`src/rtl/wb_lsu_pkg.sv`:
```
// Shared types for the data-side load/store unit: funct3 codes,
// response causes, FSM states and the latched request bundle.
package wb_lsu_pkg;

  localparam logic [2:0] FUNCT3_LB  = 3'd0;
  localparam logic [2:0] FUNCT3_LH  = 3'd1;
  localparam logic [2:0] FUNCT3_LW  = 3'd2;
  localparam logic [2:0] FUNCT3_LBU = 3'd4;
  localparam logic [2:0] FUNCT3_LHU = 3'd5;
  localparam logic [2:0] FUNCT3_SB  = 3'd0;
  localparam logic [2:0] FUNCT3_SH  = 3'd1;
  localparam logic [2:0] FUNCT3_SW  = 3'd2;

  typedef enum logic [2:0] {
    LSU_CAUSE_OK         = 3'd0,
    LSU_CAUSE_MISALIGNED = 3'd1,
    LSU_CAUSE_ILLEGAL    = 3'd2,
    LSU_CAUSE_BUS_ERR    = 3'd3,
    LSU_CAUSE_RETRY_EXH  = 3'd4,
    LSU_CAUSE_TIMEOUT    = 3'd5
  } lsu_cause_e;

  typedef enum logic [1:0] {
    LSU_STATE_IDLE    = 2'd0,
    LSU_STATE_BUS     = 2'd1,
    LSU_STATE_BACKOFF = 2'd2,
    LSU_STATE_RESP    = 2'd3
  } lsu_state_e;

  typedef struct packed {
    logic       we;
    logic [2:0] funct3;
    logic [1:0] off;
  } lsu_req_t;

endpackage

```
`src/rtl/wb_lsu_lane_steer.sv`:
```
// Byte-lane steering: store select/replication, load extraction and
// extension, plus alignment and funct3 legality checks.
module wb_lsu_lane_steer
  import wb_lsu_pkg::*;
(
  input  logic        we_i,
  input  logic [2:0]  funct3_i,
  input  logic [1:0]  off_i,
  input  logic [31:0] wdata_i,
  input  logic [31:0] dat_i,
  output logic [3:0]  sel_o,
  output logic [31:0] wdata_o,
  output logic [31:0] rdata_o,
  output logic        misaligned_o,
  output logic        illegal_o
);

  logic [31:0] lane;

  assign lane = dat_i >> {off_i, 3'b000};

  always_comb begin
    sel_o        = 4'b1111;
    wdata_o      = wdata_i;
    misaligned_o = 1'b0;
    illegal_o    = 1'b0;
    if (we_i) begin
      case (funct3_i)
        FUNCT3_SB: begin
          sel_o   = 4'b0001 << off_i;
          wdata_o = {4{wdata_i[7:0]}};
        end
        FUNCT3_SH: begin
          sel_o        = off_i[1] ? 4'b1100 : 4'b0011;
          wdata_o      = {2{wdata_i[15:0]}};
          misaligned_o = off_i[0];
        end
        FUNCT3_SW: misaligned_o = |off_i;
        default:   illegal_o    = 1'b1;
      endcase
    end else begin
      case (funct3_i)
        FUNCT3_LB,
        FUNCT3_LBU: misaligned_o = 1'b0;
        FUNCT3_LH,
        FUNCT3_LHU: misaligned_o = off_i[0];
        FUNCT3_LW:  misaligned_o = |off_i;
        default:    illegal_o    = 1'b1;
      endcase
    end
  end

  always_comb begin
    case (funct3_i)
      FUNCT3_LB:  rdata_o = {{24{lane[7]}}, lane[7:0]};
      FUNCT3_LH:  rdata_o = {{16{lane[15]}}, lane[15:0]};
      FUNCT3_LW:  rdata_o = lane;
      FUNCT3_LBU: rdata_o = {24'd0, lane[7:0]};
      FUNCT3_LHU: rdata_o = {16'd0, lane[15:0]};
      default:    rdata_o = 32'd0;
    endcase
  end

endmodule

```
`src/rtl/wb_lsu.sv`:
```
// Wishbone B4 classic data-side load/store unit with retry,
// error and per-attempt timeout handling; all outputs registered.
module wb_lsu
  import wb_lsu_pkg::*;
#(
  parameter int ADDR_WIDTH     = 32,
  parameter int MAX_RETRIES    = 3,
  parameter int TIMEOUT_CYCLES = 255
) (
  input  logic                  clk_i,
  input  logic                  rst_ni,
  input  logic                  req_valid_i,
  output logic                  req_ready_o,
  input  logic                  req_we_i,
  input  logic [2:0]            req_funct3_i,
  input  logic [ADDR_WIDTH-1:0] req_addr_i,
  input  logic [31:0]           req_wdata_i,
  output logic                  rsp_valid_o,
  output logic [31:0]           rsp_rdata_o,
  output logic [2:0]            rsp_cause_o,
  input  logic [31:0]           dat_i,
  output logic [31:0]           dat_o,
  input  logic                  ack_i,
  input  logic                  err_i,
  input  logic                  rty_i,
  output logic                  stb_o,
  output logic                  cyc_o,
  output logic                  we_o,
  output logic [ADDR_WIDTH-1:0] adr_o,
  output logic [3:0]            sel_o
);

  localparam int RW = (MAX_RETRIES > 0) ?
                      $clog2(MAX_RETRIES + 1) : 1;
  localparam int TW = (TIMEOUT_CYCLES > 0) ?
                      $clog2(TIMEOUT_CYCLES + 1) : 1;

  lsu_state_e state_q, state_d;
  lsu_cause_e cause_d;
  lsu_req_t   req_q, req_d;

  logic [RW-1:0] rty_q, rty_d;
  logic [TW-1:0] tmo_q, tmo_d;

  logic                  ready_q, ready_d;
  logic                  rsp_valid_q, rsp_valid_d;
  logic [31:0]           rsp_rdata_q, rsp_rdata_d;
  logic [2:0]            rsp_cause_q, rsp_cause_d;
  logic                  cyc_q, cyc_d;
  logic                  we_q, we_d;
  logic [ADDR_WIDTH-1:0] adr_q, adr_d;
  logic [3:0]            sel_q, sel_d;
  logic [31:0]           dat_q, dat_d;

  logic        idle;
  logic        accept;
  logic        st_we;
  logic [2:0]  st_f3;
  logic [1:0]  st_off;
  logic [3:0]  st_sel;
  logic [31:0] st_wdata;
  logic [31:0] st_rdata;
  logic        st_mis;
  logic        st_ill;

  assign idle   = (state_q == LSU_STATE_IDLE);
  assign accept = req_valid_i && ready_q;

  // Steer from the live request while idle, else from the latched one
  assign st_we  = idle ? req_we_i          : req_q.we;
  assign st_f3  = idle ? req_funct3_i      : req_q.funct3;
  assign st_off = idle ? req_addr_i[1:0]   : req_q.off;

  wb_lsu_lane_steer u_steer (
    .we_i         (st_we),
    .funct3_i     (st_f3),
    .off_i        (st_off),
    .wdata_i      (req_wdata_i),
    .dat_i        (dat_i),
    .sel_o        (st_sel),
    .wdata_o      (st_wdata),
    .rdata_o      (st_rdata),
    .misaligned_o (st_mis),
    .illegal_o    (st_ill)
  );

  always_ff @(posedge clk_i or negedge rst_ni) begin
    if (!rst_ni) begin
      state_q     <= LSU_STATE_IDLE;
      req_q       <= '0;
      rty_q       <= '0;
      tmo_q       <= '0;
      ready_q     <= 1'b0;
      rsp_valid_q <= 1'b0;
      rsp_rdata_q <= '0;
      rsp_cause_q <= '0;
      cyc_q       <= 1'b0;
      we_q        <= 1'b0;
      adr_q       <= '0;
      sel_q       <= '0;
      dat_q       <= '0;
    end else begin
      state_q     <= state_d;
      req_q       <= req_d;
      rty_q       <= rty_d;
      tmo_q       <= tmo_d;
      ready_q     <= ready_d;
      rsp_valid_q <= rsp_valid_d;
      rsp_rdata_q <= rsp_rdata_d;
      rsp_cause_q <= rsp_cause_d;
      cyc_q       <= cyc_d;
      we_q        <= we_d;
      adr_q       <= adr_d;
      sel_q       <= sel_d;
      dat_q       <= dat_d;
    end
  end

  always_comb begin
    state_d = state_q;
    cause_d = LSU_CAUSE_OK;
    req_d   = req_q;
    rty_d   = rty_q;
    tmo_d   = tmo_q;
    unique case (state_q)
      LSU_STATE_IDLE: begin
        if (accept) begin
          req_d.we     = req_we_i;
          req_d.funct3 = req_funct3_i;
          req_d.off    = req_addr_i[1:0];
          tmo_d        = '0;
          if (st_ill) begin
            state_d = LSU_STATE_RESP;
            cause_d = LSU_CAUSE_ILLEGAL;
          end else if (st_mis) begin
            state_d = LSU_STATE_RESP;
            cause_d = LSU_CAUSE_MISALIGNED;
          end else begin
            state_d = LSU_STATE_BUS;
          end
        end
      end
      LSU_STATE_BUS: begin
        if (err_i) begin
          state_d = LSU_STATE_RESP;
          cause_d = LSU_CAUSE_BUS_ERR;
        end else if (ack_i) begin
          state_d = LSU_STATE_RESP;
        end else if (rty_i) begin
          if (int'(rty_q) < MAX_RETRIES) begin
            rty_d   = rty_q + 1'b1;
            state_d = LSU_STATE_BACKOFF;
          end else begin
            state_d = LSU_STATE_RESP;
            cause_d = LSU_CAUSE_RETRY_EXH;
          end
        end else if (TIMEOUT_CYCLES > 0 &&
                     int'(tmo_q) == TIMEOUT_CYCLES) begin
          state_d = LSU_STATE_RESP;
          cause_d = LSU_CAUSE_TIMEOUT;
        end else begin
          tmo_d = tmo_q + 1'b1;
        end
      end
      LSU_STATE_BACKOFF: begin
        tmo_d   = '0;
        state_d = LSU_STATE_BUS;
      end
      LSU_STATE_RESP: begin
        rty_d   = '0;
        state_d = LSU_STATE_IDLE;
      end
      default: state_d = LSU_STATE_IDLE;
    endcase
  end

  always_comb begin
    ready_d     = (state_d == LSU_STATE_IDLE);
    cyc_d       = (state_d == LSU_STATE_BUS);
    rsp_valid_d = (state_d == LSU_STATE_RESP);
    rsp_cause_d = rsp_valid_d ? cause_d : LSU_CAUSE_OK;
    rsp_rdata_d = '0;
    we_d        = we_q;
    adr_d       = adr_q;
    sel_d       = sel_q;
    dat_d       = dat_q;
    if (idle && state_d == LSU_STATE_BUS) begin
      we_d  = req_we_i;
      adr_d = {req_addr_i[ADDR_WIDTH-1:2], 2'b00};
      sel_d = st_sel;
      dat_d = st_wdata;
    end
    if (state_q == LSU_STATE_BUS && rsp_valid_d &&
        cause_d == LSU_CAUSE_OK && !req_q.we) begin
      rsp_rdata_d = st_rdata;
    end
  end

  assign req_ready_o = ready_q;
  assign rsp_valid_o = rsp_valid_q;
  assign rsp_rdata_o = rsp_rdata_q;
  assign rsp_cause_o = rsp_cause_q;
  assign cyc_o       = cyc_q;
  assign stb_o       = cyc_q;
  assign we_o        = we_q;
  assign adr_o       = adr_q;
  assign sel_o       = sel_q;
  assign dat_o       = dat_q;

endmodule

```
`config.mk`:
```
export PLATFORM = asap7
export DESIGN_NAME = wb_lsu
export DESIGN_NICKNAME = d
export VERILOG_FILES = /design/src/rtl/wb_lsu_pkg.sv /design/src/rtl/wb_lsu_lane_steer.sv /design/src/rtl/wb_lsu.sv
export SDC_FILE = /design/constraint.sdc
export NUM_CORES = 1
export LEC_CHECK = 0
export BUFFER_PORTS_ARGS = -buffer_cell BUFx2_ASAP7_75t_R
export CORE_MARGIN = 1
export CORE_UTILIZATION = 49
export CORNER = BC
export DETAILED_ROUTE_END_ITERATION = 8
export GPL_TIMING_DRIVEN = 0
export PLACE_DENSITY = 0.89
export SLEW_MARGIN = 25
export SYNTH_ARGS = -nofsm -noshare
export SYNTH_HDL_FRONTEND = slang
export SYNTH_SLANG_ARGS = --single-unit
```
`constraint.sdc`:
```
# times in ps, capacitances in fF
create_clock -name clk_i -period 265 [get_ports clk_i]
set_input_delay 39.75 -clock clk_i [delete_from_list [all_inputs] [get_ports clk_i]]
set_output_delay 39.75 -clock clk_i [all_outputs]
set_load 5 [all_outputs]
```
* Word level (Yosys, flattened, before mapping)
Index checks and enable logic that the tools add are counted.
** Operators by class
- Multiply operators :: 0
- Reduce and logical (&&, ||, !) cells :: 19
- Bitwise logic cells :: 0
- Add/subtract/negate cells :: 2
- Div/mod/pow operators :: 0
- Shifts and indexed selects :: 2
- Muxes and demuxes :: 46
- Equal/unequal tests :: 17
- Magnitude comparators :: 1
** Operators with widths (count)
- case mux 32 bit (5 select lines) :: 1
- two-way mux 32 bit :: 2
- case mux 32 bit (2 select lines) :: 1
- two-way mux 8 bit :: 5
- >> shifter 32 x 5 -> 32 bit :: 1
- two-way mux 2 bit :: 14
- case mux 8 bit (3 select lines) :: 1
- two-way mux 3 bit :: 7
- != test 2 bit, second input constant :: 6
- adder 8 x 1 -> 8 bit, second input constant :: 1
- equality test 8 x 1 -> 1 bit, second input constant :: 1
- two-way mux 4 bit :: 2
- case mux 2 bit (4 select lines) :: 1
- case mux 4 bit (2 select lines) :: 1
- two-way mux 1 bit :: 7
- equality test 2 bit, second input constant :: 3
- equality test 3 bit, second input constant :: 2
- zero test 3 bit :: 2
- case mux 3 bit (2 select lines) :: 1
- AND reduction 6 bit :: 1
- logical AND 1 bit :: 5
- AND reduction 5 bit :: 1
- OR reduction 5 bit :: 1
- equality test 2 x 1 -> 1 bit, second input constant :: 2
- 15 further kinds :: 18
** Word-level totals
- Bits in latches :: 0
- Logic and storage cells :: 102
- Register bits after elaboration :: 123
- ROM bits :: 0
- Bits of input ports :: 106
- Bits in writable memories :: 0
- Memories :: 0
- Output and inout bits :: 108

* Depth between registers and ports, before layout
Gate-level depths: netlist of run 1.
- Word-level depth :: 15
- Depth in mapped cells :: 12
- Depth with buffers taken out :: 7

* Cells and area by module
Synthesis of run 1 repeated with hierarchy kept, for this count alone.
** Second synthesis, totals
- Cells, all modules :: 781
- Area, all modules :: 104.495 sq um
** Modules (own cells, without submodules)
- wb_lsu :: cells an instance 556, times used 1, area an instance 84.229 sq um, sequential area each 46.627 sq um
- wb_lsu_lane_steer :: cells an instance 225, times used 1, area an instance 20.266 sq um, sequential area each 0.000 sq um

* Least setup slack after synthesis of run 1
Ideal clock, no wire load.
- Path kind :: flip-flop to flip-flop
- From :: register state_q[0]
- To :: register rsp_rdata_q[21], in the netlist rsp_rdata_o[21]
- Path slack :: -4.9 ps
- Clock period less this slack :: 269.9 ps
- Data required time :: 250.3 ps
- Arrival :: 255.2 ps
- Stages on the path, launching flop included :: 11
- Setup time :: 14.7 ps
- Path buffers :: 3
- Cells stage by stage :: DFFASRHQNx1 BUFx6f AND3x1 OR2x2 BUFx3 AO21x1 OA22x2 AND3x1 AO21x2 BUFx3 OA21x2
** Between the ends
- Word-level cells in the longest chain between the ends :: 15
- Elaborated cells between the ends (all ways) :: 42
- Those cells by class :: 8 x eq/ne; 1 x shift; 23 x mux; 10 x reduce/logical
** Ends and longest elaborated chain
- start: declaration :: RTL line wb_lsu.sv:38 : lsu_state_e state_q, state_d;
- start signal: assignment :: RTL line wb_lsu.sv:103 : state_q <= state_d;
- zero test 2 bit :: RTL line wb_lsu.sv:66, wb_lsu.sv:125
- two-way mux 3 bit :: RTL line wb_lsu.sv:71 : assign st_f3 = idle ? req_funct3_i : req_q.funct3;
- equality test 3 x 1 -> 1 bit / equality test 3 bit (equally long branches) :: RTL line wb_lsu_lane_steer.sv:28, wb_lsu_lane_steer.sv:42, wb_lsu_lane_steer.sv:54
- OR reduction 2 bit
- case mux 1 bit (2 select lines) :: RTL line wb_lsu_lane_steer.sv:42 : case (funct3_i)
- two-way mux 1 bit :: RTL line wb_lsu_lane_steer.sv:27 : if (we_i) begin
- two-way mux 2 bit :: RTL line wb_lsu.sv:135 : end else if (st_mis) begin
- two-way mux 2 bit :: RTL line wb_lsu.sv:132 : if (st_ill) begin
- two-way mux 2 bit :: RTL line wb_lsu.sv:127 : if (accept) begin
- case mux 2 bit (4 select lines) :: RTL line wb_lsu.sv:125 : unique case (state_q)
- equality test 2 bit :: RTL line wb_lsu.sv:180 : rsp_valid_d = (state_d == LSU_STATE_RESP);
- logical AND 1 bit (2 in a row) :: RTL line wb_lsu.sv:193 : if (state_q == LSU_STATE_BUS && rsp_valid_d &&
- logical AND 1 bit :: RTL line wb_lsu.sv:194 : cause_d == LSU_CAUSE_OK && !req_q.we) begin
- two-way mux 32 bit (*) :: RTL line wb_lsu.sv:193
- named net rsp_rdata_d[21] :: RTL line wb_lsu.sv:47 : logic [31:0] rsp_rdata_q, rsp_rdata_d;
- end signal: assignment :: RTL line wb_lsu.sv:109 : rsp_rdata_q <= rsp_rdata_d;
- end: declaration :: RTL line wb_lsu.sv:47
The timed path passes the listed nets; every way through them passes the cells marked *.
A chain may end at the register's enable or synchronous reset.

* Worst setup path in the final report of run 1
- From :: register state_q[0]
- To :: register dat_q[31], in the netlist dat_o[31]
** Between the ends
- Word-level cells in the longest chain between the ends :: 12
- Elaborated cells between the ends (all ways) :: 34
- Those cells by class :: 8 x eq/ne; 19 x mux; 7 x reduce/logical
** Ends and longest elaborated chain
- zero test 2 bit :: RTL line wb_lsu.sv:66, wb_lsu.sv:125
- two-way mux 3 bit :: RTL line wb_lsu.sv:71
- equality test 3 x 1 -> 1 bit / equality test 3 bit (equally long branches) :: RTL line wb_lsu_lane_steer.sv:28, wb_lsu_lane_steer.sv:42
- OR reduction 2 bit
- case mux 1 bit (2 select lines) :: RTL line wb_lsu_lane_steer.sv:42
- two-way mux 1 bit :: RTL line wb_lsu_lane_steer.sv:27
- two-way mux 2 bit :: RTL line wb_lsu.sv:135
- two-way mux 2 bit :: RTL line wb_lsu.sv:132
- two-way mux 2 bit :: RTL line wb_lsu.sv:127
- case mux 2 bit (4 select lines) :: RTL line wb_lsu.sv:125
- equality test 2 x 1 -> 1 bit :: RTL line wb_lsu.sv:187 : if (idle && state_d == LSU_STATE_BUS) begin
- logical AND 1 bit :: RTL line wb_lsu.sv:187
- end signal: assignment :: RTL line wb_lsu.sv:115 : dat_q <= dat_d;
- end: declaration :: RTL line wb_lsu.sv:53 : logic [31:0] dat_q, dat_d;
Parallel ways exist; a longest one is shown, timed or not.

==> run summary, run 1 <==
status - complete, but fails checks
failing checks - setup timing
Setup Crit Path Kind - reg -> reg
register share of total power - 0.237
clock power share - 0.179
die footprint - 260 um^2
unrepaired setup endpoints after global routing - true
final hold slack - 1.19 ps
Initial Util - 0.505
DR vias - 8405
vias in the first global route - 7998
clock latency on the worst-skew pair - 62 ps
post-route clock skew - 4.11 ps
internal power - 2.56 mW
fin crit period - 274 ps
PD cells - 32700 nW/um^2
max-slew violation count - 0
total net switching power - 1.87 mW
switch share - 0.423
number of synthesized register bits - 123
total congestion overflow - 0
Syn Inst Count - 723
first-pass GRT wire length - 3940 um
Core Util, Final - 0.701
mapped cell area - 97.7 um^2
Slew HR - 0.773
DP Area - 122 um^2
Final Setup Violations - 75
core area - 193 um^2
RePlAce Congestion - 0.581
post-placement setup slack - -23.8 ps
Slew @ Worst Pin - 72.8 ps
CTS tree - done
FF-to-FF Start - state_q[0]
top-level port count - 214
H-tree levels - 4
CTS Buffer Depth - 2
Pre-antenna DRT Iters - 4
DRT antenna net count - 0
Yosys warnings - 1
PortBufs - 211
row count - 51
Final Hold Viols - 0
Syn-to-layout area delta - 38.8%
sum of net half-perimeters after detailed placement - 1920 um
reg2reg setup slack - -9 ps
final worst slack - -9.14 ps
sequential share of the synthesized area - 0.477
wirelength, routed - 2590 um
Worst EP required - 311 ps
Worst R2R Path Depth - 11
Die Span X - 16.1 um
crit path launch type - flip-flop
final setup TNS - -260 ps
Nets - 1247
Reg-to-Reg End - dat_o[31]
Leak - 75.2 nW
Die Y-Extent - 16.1 um
critical path endpoint category - flip-flop
WL/cell - 2.06 um
crit-path max FO - 7
post-synth cell types - 34
Logic pwr share - 0.584
Syn Area/Cell - 0.135 um^2
total CTS buffers - 17
Final Cycle Share - 1.03
Hold/Removal Path Class - in -> async
Clock Sinks - 123
GRT Total Usage - 0.118
final instance area - 136 um^2
Clock transition at path regs - 12 ps
Fmax - 3650 MHz
Max rail drop VDD - 11.2 mV
number of remaining DRC errors - 0
Via-to-Cell Ratio - 6.69
max cap viols - 0
CTS root buf - BUFx4
largest net degree at the start of global routing - 42
DR iter-0 viols - 206
share of cells above drive strength 1 - 0.419
ant diodes - 0
Worst EP arrival - 320 ps
-- synthesized netlist by cell type, drive strengths merged --
| library cell | count | area (um^2) |
|---|---|---|
| OR5 | 2 | 0.233 |
| AND2 | 54 | 4.84 |
| AO221 | 1 | 0.146 |
| TIEHI | 1 | 0.0437 |
| DFFASRHQN | 123 | 46.6 |
| OA22 | 1 | 0.146 |
| OA21 | 45 | 4.59 |
| AO32 | 8 | 0.933 |
| OR4 | 2 | 0.204 |
| XOR2 | 2 | 0.321 |
| INV | 122 | 5.34 |
| TIELO | 1 | 0.0437 |
| AO21 | 116 | 10.2 |
| NOR2 | 10 | 0.875 |
| OR2 | 3 | 0.262 |
| AOI21 | 20 | 2.33 |
| OA211 | 3 | 0.350 |
| OAI21 | 10 | 1.17 |
| AND3 | 65 | 5.70 |
| AO222 | 1 | 0.175 |
| AO22 | 24 | 3.15 |
| NAND2 | 32 | 2.92 |
| AND4 | 13 | 1.33 |
| OR3 | 11 | 0.977 |
| BUF | 53 | 4.83 |
-- power by group through the flow --
stage | logic [mW] | clock network (mW) | registers, mW
after floorplan | 1.89 | 0 | 1.05
after global placement | 2.35 | 0 | 1.06
after detailed placement | 2.38 | 0 | 1.07
after CTS | 2.50 | 0.795 | 1.05
after global routing | 2.68 | 0.817 | 1.06
final | 2.59 | 0.792 | 1.05
-- timing repair --
| action | CTS | global route |
|---|---|---|
| cloned | 3 | 6 |
| endpoints found under the hold margin | 54 | 0 |
| pin swaps | 17 | 32 |
| setup endpoints to repair | 101 | 102 |
| resized for setup | 23 | 58 |
| setup buffers | 18 | 6 |
| hold buffers | 36 | 0 |
-- state kept, by name, summed over array words and instances, names as in the netlist --
name / cells
adr_o: 30
we_o: 1
req_q: 6
req_ready_o: 1
rsp_valid_o: 1
dat_o: 32
rsp_rdata_o: 32
tmo_q: 8
state_q: 2
cyc_o: 1
sel_o: 4
rty_q: 2
rsp_cause_o: 3
-- placed cells by master (no fill, tap or decap), drive strengths merged, types with 10 or more instances in the layout --
cell and count:
DFFASRHQN 123, AND2 54, INV 133, AND4 13, AO22 24, AND3 65, OAI21 10, OR3 11
OA21 45, NOR2 10, AO21 116, NAND2 32, AOI21 20, BUF 350, TIEHI 123
-- layout make-up --
cell class / count / area, um^2
Buffer: 46 / 5.13
Clock buffer: 21 / 4.24
Clock inverter: 11 / 0.977
Fill cell: 903 / 57.8
Inverter: 122 / 5.35
Multi-Input combinational cell: 423 / 41.7
Sequential cell: 123 / 46.6
Tap cell: 102 / 2.97
Tie cell: 125 / 5.47
Timing Repair Buffer: 283 / 23.0
-- worst max path at each step --
stage                            to  cells after the start        from  slack [ps]
floorplan           rsp_rdata_o[21]                     10  state_q[0]           1
finish                    dat_o[31]                     11  state_q[0]          -9
global route              dat_o[30]                     11  state_q[0]         -15
detailed placement        adr_o[31]                     10  state_q[0]         -24
global placement          adr_o[31]                     10  state_q[0]         -23
CTS                        dat_o[4]                     11  state_q[0]          -5
-- stage by stage --
| stage | power (mW) | instances |
|---|---|---|
| after floorplan | 2.94 | 846 |
| after global placement | 3.42 | 1159 |
| after detailed placement | 3.44 | 1162 |
| after CTS | 4.35 | 1249 |
| after global routing | 4.56 | 1256 |
| final | 4.43 | 1256 |
-- kinds of logic (layout without fill, tap and decap cells) --
logic type,count (synthesis),in the layout,synth area share
AND/OR/NAND/NOR,192,192,0.177
flip-flops,123,123,0.477
other,2,125,0.000896
AO/OA/AOI/OAI,229,229,0.237
XOR/XNOR,2,2,0.00328
buffers and inverters,175,483,0.104
-- critical path, stage by stage, from the launching register on --
cell	delay, ps
DFFASRHQNx1	43
BUFx3	19
NAND2x2	12
BUFx3	16
OR3x1	21
AO21x1	15
OA211x2	29
OA21x2	28
NAND2x2	17
BUFx6f	20
BUFx6f	17
OA21x2	15
-- layer usage --
metal,part of all wire,wire length (um),track usage,up-vias
M7,0,0,0,-
M6,0,0,0,0
M5,0.074,193,0.0587,0
M4,0.14,364,0.0450,168
M3,0.48,1240,0.232,775
M2,0.31,791,0.247,4358
M1,-,-,-,3104
No activity file was read; power rests on OpenSTA's default activity.
==> inputs of run 2 (changes only) <==
--- a/config.mk
+++ b/config.mk
@@ -11,7 +11,7 @@
 export CORNER = BC
 export DETAILED_ROUTE_END_ITERATION = 8
 export GPL_TIMING_DRIVEN = 0
-export PLACE_DENSITY = 0.89
+export PLACE_DENSITY = 0.76
 export SLEW_MARGIN = 25
 export SYNTH_ARGS = -nofsm -noshare
 export SYNTH_HDL_FRONTEND = slang
==> run 2 against run 1 <==
Net effect: the run still ends with setup timing unresolved; routed wire length is 5.3% lower; sequential power about the same; clock skew shrank 0.11 ps; cell count hardly changed; clock power rose by 2%; largest power group unchanged.
==> run summary, run 2 (synthesis gave the netlist of run 1 again) <==
PD cells - 32800 nW/um^2 (was 32700 nW/um^2)
die footprint - 260 um^2 (unchanged)
commonest non-fill, non-tap cell in the layout - BUFx2 (unchanged)
Setup Crit Path Kind - reg -> reg (unchanged)
Final Cycle Share - 1.01 (was 1.03)
share of cells above drive strength 1 - 0.418 (was 0.419)
Nets - 1250 (was 1247)
total CTS buffers - 17 (unchanged)
CTS root buf - BUFx4 (unchanged)
fin crit period - 269 ps (was 274 ps)
Worst R2R Path Depth - 10 (was 11)
total congestion overflow - 0 (unchanged)
most frequent cells in the layout - BUFx2, DFFASRHQNx1, TIEHIx1, INVx1, AO21x1 (unchanged)
internal power - 2.63 mW (was 2.56 mW)
CP Cell Sequence - BUFx6f, AND2x4, OR3x2, AO22x2, OA211x2, OA21x2, NAND2x2, BUFx6f, BUFx12f, OA21x2 (was BUFx3, NAND2x2, BUFx3, OR3x1, AO21x1, OA211x2, OA21x2, NAND2x2, BUFx6f, BUFx6f, OA21x2)
crit-path max FO - 9 (was 7)
top-level port count - 214 (unchanged)
Final Hold Viols - 0 (unchanged)
FILL cells - 1082 (was 903)
Slew @ Worst Pin - 104 ps (was 72.8 ps)
Initial Util - 0.505 (unchanged)
GRT Total Usage - 0.114 (was 0.118)
max cap viols - 0 (unchanged)
largest net degree at the start of global routing - 48 (was 42)
wirelength, routed - 2450 um (was 2590 um)
clock latency on the worst-skew pair - 62 ps (about the same)
ant diodes - 0 (unchanged)
RePlAce Congestion - 0.570 (was 0.581)
Syn-to-layout area delta - 38.6% (was 38.8%)
Hold/Removal Path Class - in -> reg (was in -> async)
DP Area - 122 um^2 (about the same)
Worst path top cell family by delay - compound AO/OA/AOI/OAI gates (unchanged)
DR vias - 8163 (was 8405)
final instance area - 135 um^2 (was 136 um^2)
switch share - 0.408 (was 0.423)
Clock transition at path regs - 12 ps (about the same)
crit path launch type - flip-flop (unchanged)
grt M2 use - 0.247 (about the same)
Final Setup Violations - 41 (was 75)
post-route clock skew - 3.99 ps (was 4.11 ps)
total net switching power - 1.81 mW (was 1.87 mW)
register share of total power - 0.235 (was 0.237)
Crit path depth - 10 (was 11)
failing checks - setup timing (unchanged)
core area - 193 um^2 (unchanged)
Pre-antenna DRT Iters - 4 (unchanged)
first-pass GRT wire length - 3770 um (was 3940 um)
Worst EP arrival - 315 ps (was 320 ps)
final worst slack - -3.64 ps (was -9.14 ps)
unrepaired setup endpoints after global routing - true (unchanged)
Crit path largest cell delay - 42 ps (was 43 ps)
Worst EP required - 311 ps (about the same)
Fmax - 3720 MHz (was 3650 MHz)
grt peak-use layer - M2 (unchanged)
vias in the first global route - 7604 (was 7998)
Via-to-Cell Ratio - 6.49 (was 6.69)
sum of net half-perimeters after detailed placement - 1870 um (was 1920 um)
CTS Buffer Depth - 2 (unchanged)
Placed Cells incl. Taps - 1161 (was 1162)
row count - 51 (unchanged)
Slowest cell on crit path - DFFASRHQNx1 (unchanged)
status - complete, but fails checks (unchanged)
max-slew violation count - 0 (unchanged)
WL/cell - 1.95 um (was 2.06 um)
Die Span X - 16.1 um (unchanged)
PortBufs - 211 (unchanged)
GRT M3 Usage - 0.221 (was 0.232)
Leak - 74.6 nW (was 75.2 nW)
DR iter-0 viols - 158 (was 206)
CTS tree - done (unchanged)
final cell count without fillers - 1257 (was 1256)
Max rail drop VDD - 10.3 mV (was 11.2 mV)
DRT antenna net count - 0 (unchanged)
Worst Path Buf+Inv - 3 (was 4)
H-tree levels - 4 (unchanged)
clock power share - 0.181 (was 0.179)
Clock Sinks - 123 (unchanged)
WHS Path Cells - 3
Logic pwr share - 0.584 (about the same)
Die Y-Extent - 16.1 um (unchanged)
GR Layer Usage M4 - 0.0406 (was 0.0450)
number of remaining DRC errors - 0 (unchanged)
Slew HR - 0.675 (was 0.773)
critical path endpoint category - flip-flop (unchanged)
==> run 2: changes by cell type in the layout (fill, tap and decap cells not counted), moves of 2 or more <==
cell    delta
BUFx6f     -5
BUFx2      +6
INVx4      -3
INVx5      -4
BUFx3      +3
BUFx8      +2
==> run 2: through the flow <==
step | util | hold slack, ps | TNS (ps) | setup slack, ps | power (mW)
global route | 0.700 | 1.26 | -393 | -7.92 | 4.59
CTS | 0.685 | 2.57 | -25.0 | -2.29 | 4.35
finish | 0.700 | 3.71 | -76.4 | -3.64 | 4.45
global placement | 0.628 | 39.1 | -1498 | -24.6 | 3.43
floorplan | - | 22.8 | 0 | 1.06 | 2.94
detailed placement | 0.632 | 39.4 | -1628 | -27.6 | 3.44
==> run 2: timing repair <==
action | CTS | global route
setup endpoints to repair | 103 | 100
resized for setup | 20 | 52
pin swaps | 16 | 32
setup buffers | 19 | 9
hold buffers | 37 | 0
cloned | 2 | 4
hold endpoints to repair | 66 | 0
==> run 2: final cells by class <==
cell class	instances	area, um^2	share of cell area
sequential	123	46.6	0.344
multi-input combinational	423	41.6	0.308
timing repair buffer	284	22.5	0.166
buffer	48	5.50	0.0406
tie	125	5.47	0.0404
inverter	122	5.37	0.0396
clock buffer	26	4.97	0.0367
tap	102	2.97	0.0220
clock inverter	4	0.306	0.00226
==> run 2: path summary, 6_finish.rpt <==
check | endpoint | start | slack [ps]
setup / recovery | dat_o[24] | state_q[1] | -4
hold / removal | rsp_rdata_o[25] | dat_i[25] | 4
setup reg to reg | dat_o[24] | state_q[1] | -4
hold reg to reg | sel_o[1] | sel_o[1] | 40
max in group asynchronous | dat_o[10] | rst_ni | 184
min in group asynchronous | tmo_q[5] | rst_ni | 11
==> run 2: worst register-to-register path, stage by stage (launching register included) <==
cell	delay, ps
DFFASRHQNx1	42
BUFx6f	18
AND2x4	17
OR3x2	27
AO22x2	22
OA211x2	28
OA21x2	28
NAND2x2	19
BUFx6f	19
BUFx12f	16
OA21x2	18
==> run 2: power groups by stage <==
| stage | combinational [mW] | sequential, mW | clock (mW) |
|---|---|---|---|
| 5_1_grt | 2.70 | 1.06 | 0.834 |
| 6_report | 2.60 | 1.04 | 0.806 |
| 4_1_cts | 2.50 | 1.05 | 0.809 |
| 2_1_floorplan | 1.89 | 1.05 | 0 |
| 3_5_place_dp | 2.37 | 1.06 | 0 |
| 3_3_place_gp | 2.36 | 1.06 | 0 |
==> run 2: layer usage <==
| metal | vias up | wire, um |
|---|---|---|
| M2 | 4294 | 844 |
| M5 | 0 | 174 |
| M6 | 0 | 0 |
| M7 | - | 0 |
| M4 | 154 | 278 |
| M1 | 3108 | - |
| M3 | 607 | 1160 |
==> inputs of run 3 (changes only) <==
--- a/config.mk
+++ b/config.mk
@@ -6,6 +6,7 @@
 export NUM_CORES = 1
 export LEC_CHECK = 0
 export BUFFER_PORTS_ARGS = -buffer_cell BUFx2_ASAP7_75t_R
+export CORE_ASPECT_RATIO = 1.4
 export CORE_MARGIN = 1
 export CORE_UTILIZATION = 49
 export CORNER = BC
==> run 3 against run 2 <==
Net effect: the flow still finishes with violations (setup timing); critical endpoint is now dat_o[15]; critical path type unchanged; clock-buffer cell count fell by 1; non-clock buffer count decreased by 3; fmax is 0.43% lower.
==> run summary, run 3 (synthesis gave the netlist of run 1 again) <==
status - complete, but fails checks (unchanged)
failing checks - setup timing (unchanged)
Slew @ Worst Pin - 100 ps (was 104 ps)
FILL cells - 1061 (was 1082)
Placed Cells incl. Taps - 1181 (was 1161)
Leak - 73.2 nW (was 74.6 nW)
vias in the first global route - 7610 (was 7604)
Nets - 1247 (was 1250)
crit path launch type - flip-flop (unchanged)
Final Cycle Share - 1.02 (was 1.01)
final cell count without fillers - 1276 (was 1257)
ant diodes - 0 (unchanged)
row count - 61 (was 51)
Slowest cell on crit path - DFFASRHQNx1 (unchanged)
Max rail drop VDD - 10.2 mV (was 10.3 mV)
max-slew violation count - 0 (unchanged)
critical path endpoint category - flip-flop (unchanged)
final worst slack - -4.80 ps (was -3.64 ps)
Slew HR - 0.687 (was 0.675)
CTS root buf - BUFx4 (unchanged)
total CTS buffers - 17 (unchanged)
Worst EP required - 312 ps (was 311 ps)
crit-path max FO - 6 (was 9)
CTS tree - done (unchanged)
WL/cell - 1.97 um (was 1.95 um)
RePlAce Congestion - 0.585 (was 0.570)
sum of net half-perimeters after detailed placement - 1920 um (was 1870 um)
most frequent cells in the layout - BUFx2, DFFASRHQNx1, TIEHIx1, INVx1, AO21x1 (unchanged)
share of cells above drive strength 1 - 0.419 (was 0.418)
largest net degree at the start of global routing - 45 (was 48)
post-route clock skew - 3.45 ps (was 3.99 ps)
DR iter-0 viols - 159 (was 158)
PortBufs - 211 (unchanged)
total congestion overflow - 0 (unchanged)
Hold/Removal Path Class - in -> reg (unchanged)
Final Hold Viols - 0 (unchanged)
number of remaining DRC errors - 0 (unchanged)
CP Cell Sequence - BUFx3, NAND2x2, BUFx3, OR3x1, AO21x1, OA211x2, OA21x2, NAND2x2, BUFx6f, BUFx6f, OA21x2 (was BUFx6f, AND2x4, OR3x2, AO22x2, OA211x2, OA21x2, NAND2x2, BUFx6f, BUFx12f, OA21x2)
Die Span X - 13.9 um (was 16.1 um)
Fmax - 3710 MHz (was 3720 MHz)
Worst EP arrival - 317 ps (was 315 ps)
final setup TNS - -145 ps (was -76.4 ps)
Pre-antenna DRT Iters - 4 (unchanged)
Worst Path Buf+Inv - 4 (was 3)
wire length on M4 - 279 um (was 278 um)
Worst path top cell family by delay - compound AO/OA/AOI/OAI gates (unchanged)
wirelength, routed - 2510 um (was 2450 um)
Clock Sinks - 123 (unchanged)
wl on M2 - 795 um (was 844 um)
GRT Total Usage - 0.117 (was 0.114)
Initial Util - 0.499 (was 0.505)
DR vias - 8241 (was 8163)
Crit path largest cell delay - 44 ps (was 42 ps)
CTS Buffer Depth - 2 (unchanged)
Clock transition at path regs - 11 ps (was 12 ps)
PD cells - 33000 nW/um^2 (was 32800 nW/um^2)
Reg area - 46.6 um^2 (unchanged)
Die Y-Extent - 18.7 um (was 16.1 um)
H-tree levels - 4 (unchanged)
max layer used - M5 (unchanged)
clock latency on the worst-skew pair - 62 ps (about the same)
final instance area - 136 um^2 (was 135 um^2)
Via-to-Cell Ratio - 6.46 (was 6.49)
Syn-to-layout area delta - 38.8% (was 38.6%)
Tot Pwr - 4.48 mW (was 4.45 mW)
max cap viols - 0 (unchanged)
first-pass GRT wire length - 3860 um (was 3770 um)
unrepaired setup endpoints after global routing - true (unchanged)
footprint of the multi-input gates - 41.4 um^2 (was 41.6 um^2)
fin crit period - 270 ps (was 269 ps)
top-level port count - 214 (unchanged)
M3 routed WL - 1330 um (was 1160 um)
Final Setup Violations - 69 (was 41)
commonest non-fill, non-tap cell in the layout - BUFx2 (unchanged)
Setup Crit Path Kind - reg -> reg (unchanged)
DP Area - 123 um^2 (was 122 um^2)
core area - 196 um^2 (was 193 um^2)
DRT antenna net count - 0 (unchanged)
die footprint - 261 um^2 (was 260 um^2)
[run 3: cell count changes in the layout (fill, tap and decap cells not counted), sizes merged]
cell,before,now
BUF,358,354
INV,126,129
[run 3: repair_timing]
action / CTS / global route
gates cloned: 3 / 4
setup buffers: 22 / 2
resized for setup: 25 / 34
hold endpoints to repair: 75 / 0
pin swaps: 10 / 18
endpoints found under the setup margin: 101 / 100
hold buffers: 37 / 0
[run 3: worst min-delay path: cells and delay by family]
kind / cells / cell delay [ps]
compound gates: 1 / 7
buf+inv: 2 / 28
[run 3: final timing paths]
path | start | endpoint | slack [ps] | depth (start not counted)
setup / recovery | state_q[0] | dat_o[15] | -5 | 11
hold / removal | err_i | rsp_cause_o[1] | 2 | 3
setup reg to reg | state_q[0] | dat_o[15] | -5 | 11
hold reg to reg | sel_o[2] | sel_o[2] | 39 | 1
max in group asynchronous | rst_ni | adr_o[10] | 157 | 5
min in group asynchronous | rst_ni | rsp_rdata_o[22] | 8 | 3
[run 3: report_power, final]
group / internal [mW] / total, mW / leakage (nW) / switching, mW
logic: 1.17 / 2.60 / 54.5 / 1.44
registers: 0.943 / 1.04 / 13.6 / 0.101
clock network: 0.531 / 0.832 / 5.09 / 0.301
[run 3: layout make-up]
class,count,share of cell area
plain buffers,48,0.0397
tie cells,125,0.0403
repair buffers,281,0.164
well taps,122,0.0262
flip-flops and latches,123,0.344
clock buffers,25,0.0364
clock inverters,7,0.00441
multi-input cells,423,0.305
inverters,122,0.0397
[run 3: routing by layer]
metal  up-vias  track usage
M7           -            0
M6           0            0
M5           0       0.0393
M4         124       0.0325
M3         599        0.253
M2        4414        0.247
M1        3104            -
[run 3: stage by stage]
step,util,worst slack [ps],hold WS [ps]
after floorplan,-,1.06,22.8
after global placement,0.624,-23.0,39.1
after detailed placement,0.627,-23.6,39.4
after CTS,0.683,-1.74,0.302
after global routing,0.693,-9.89,0.924
final,0.693,-4.80,2.35
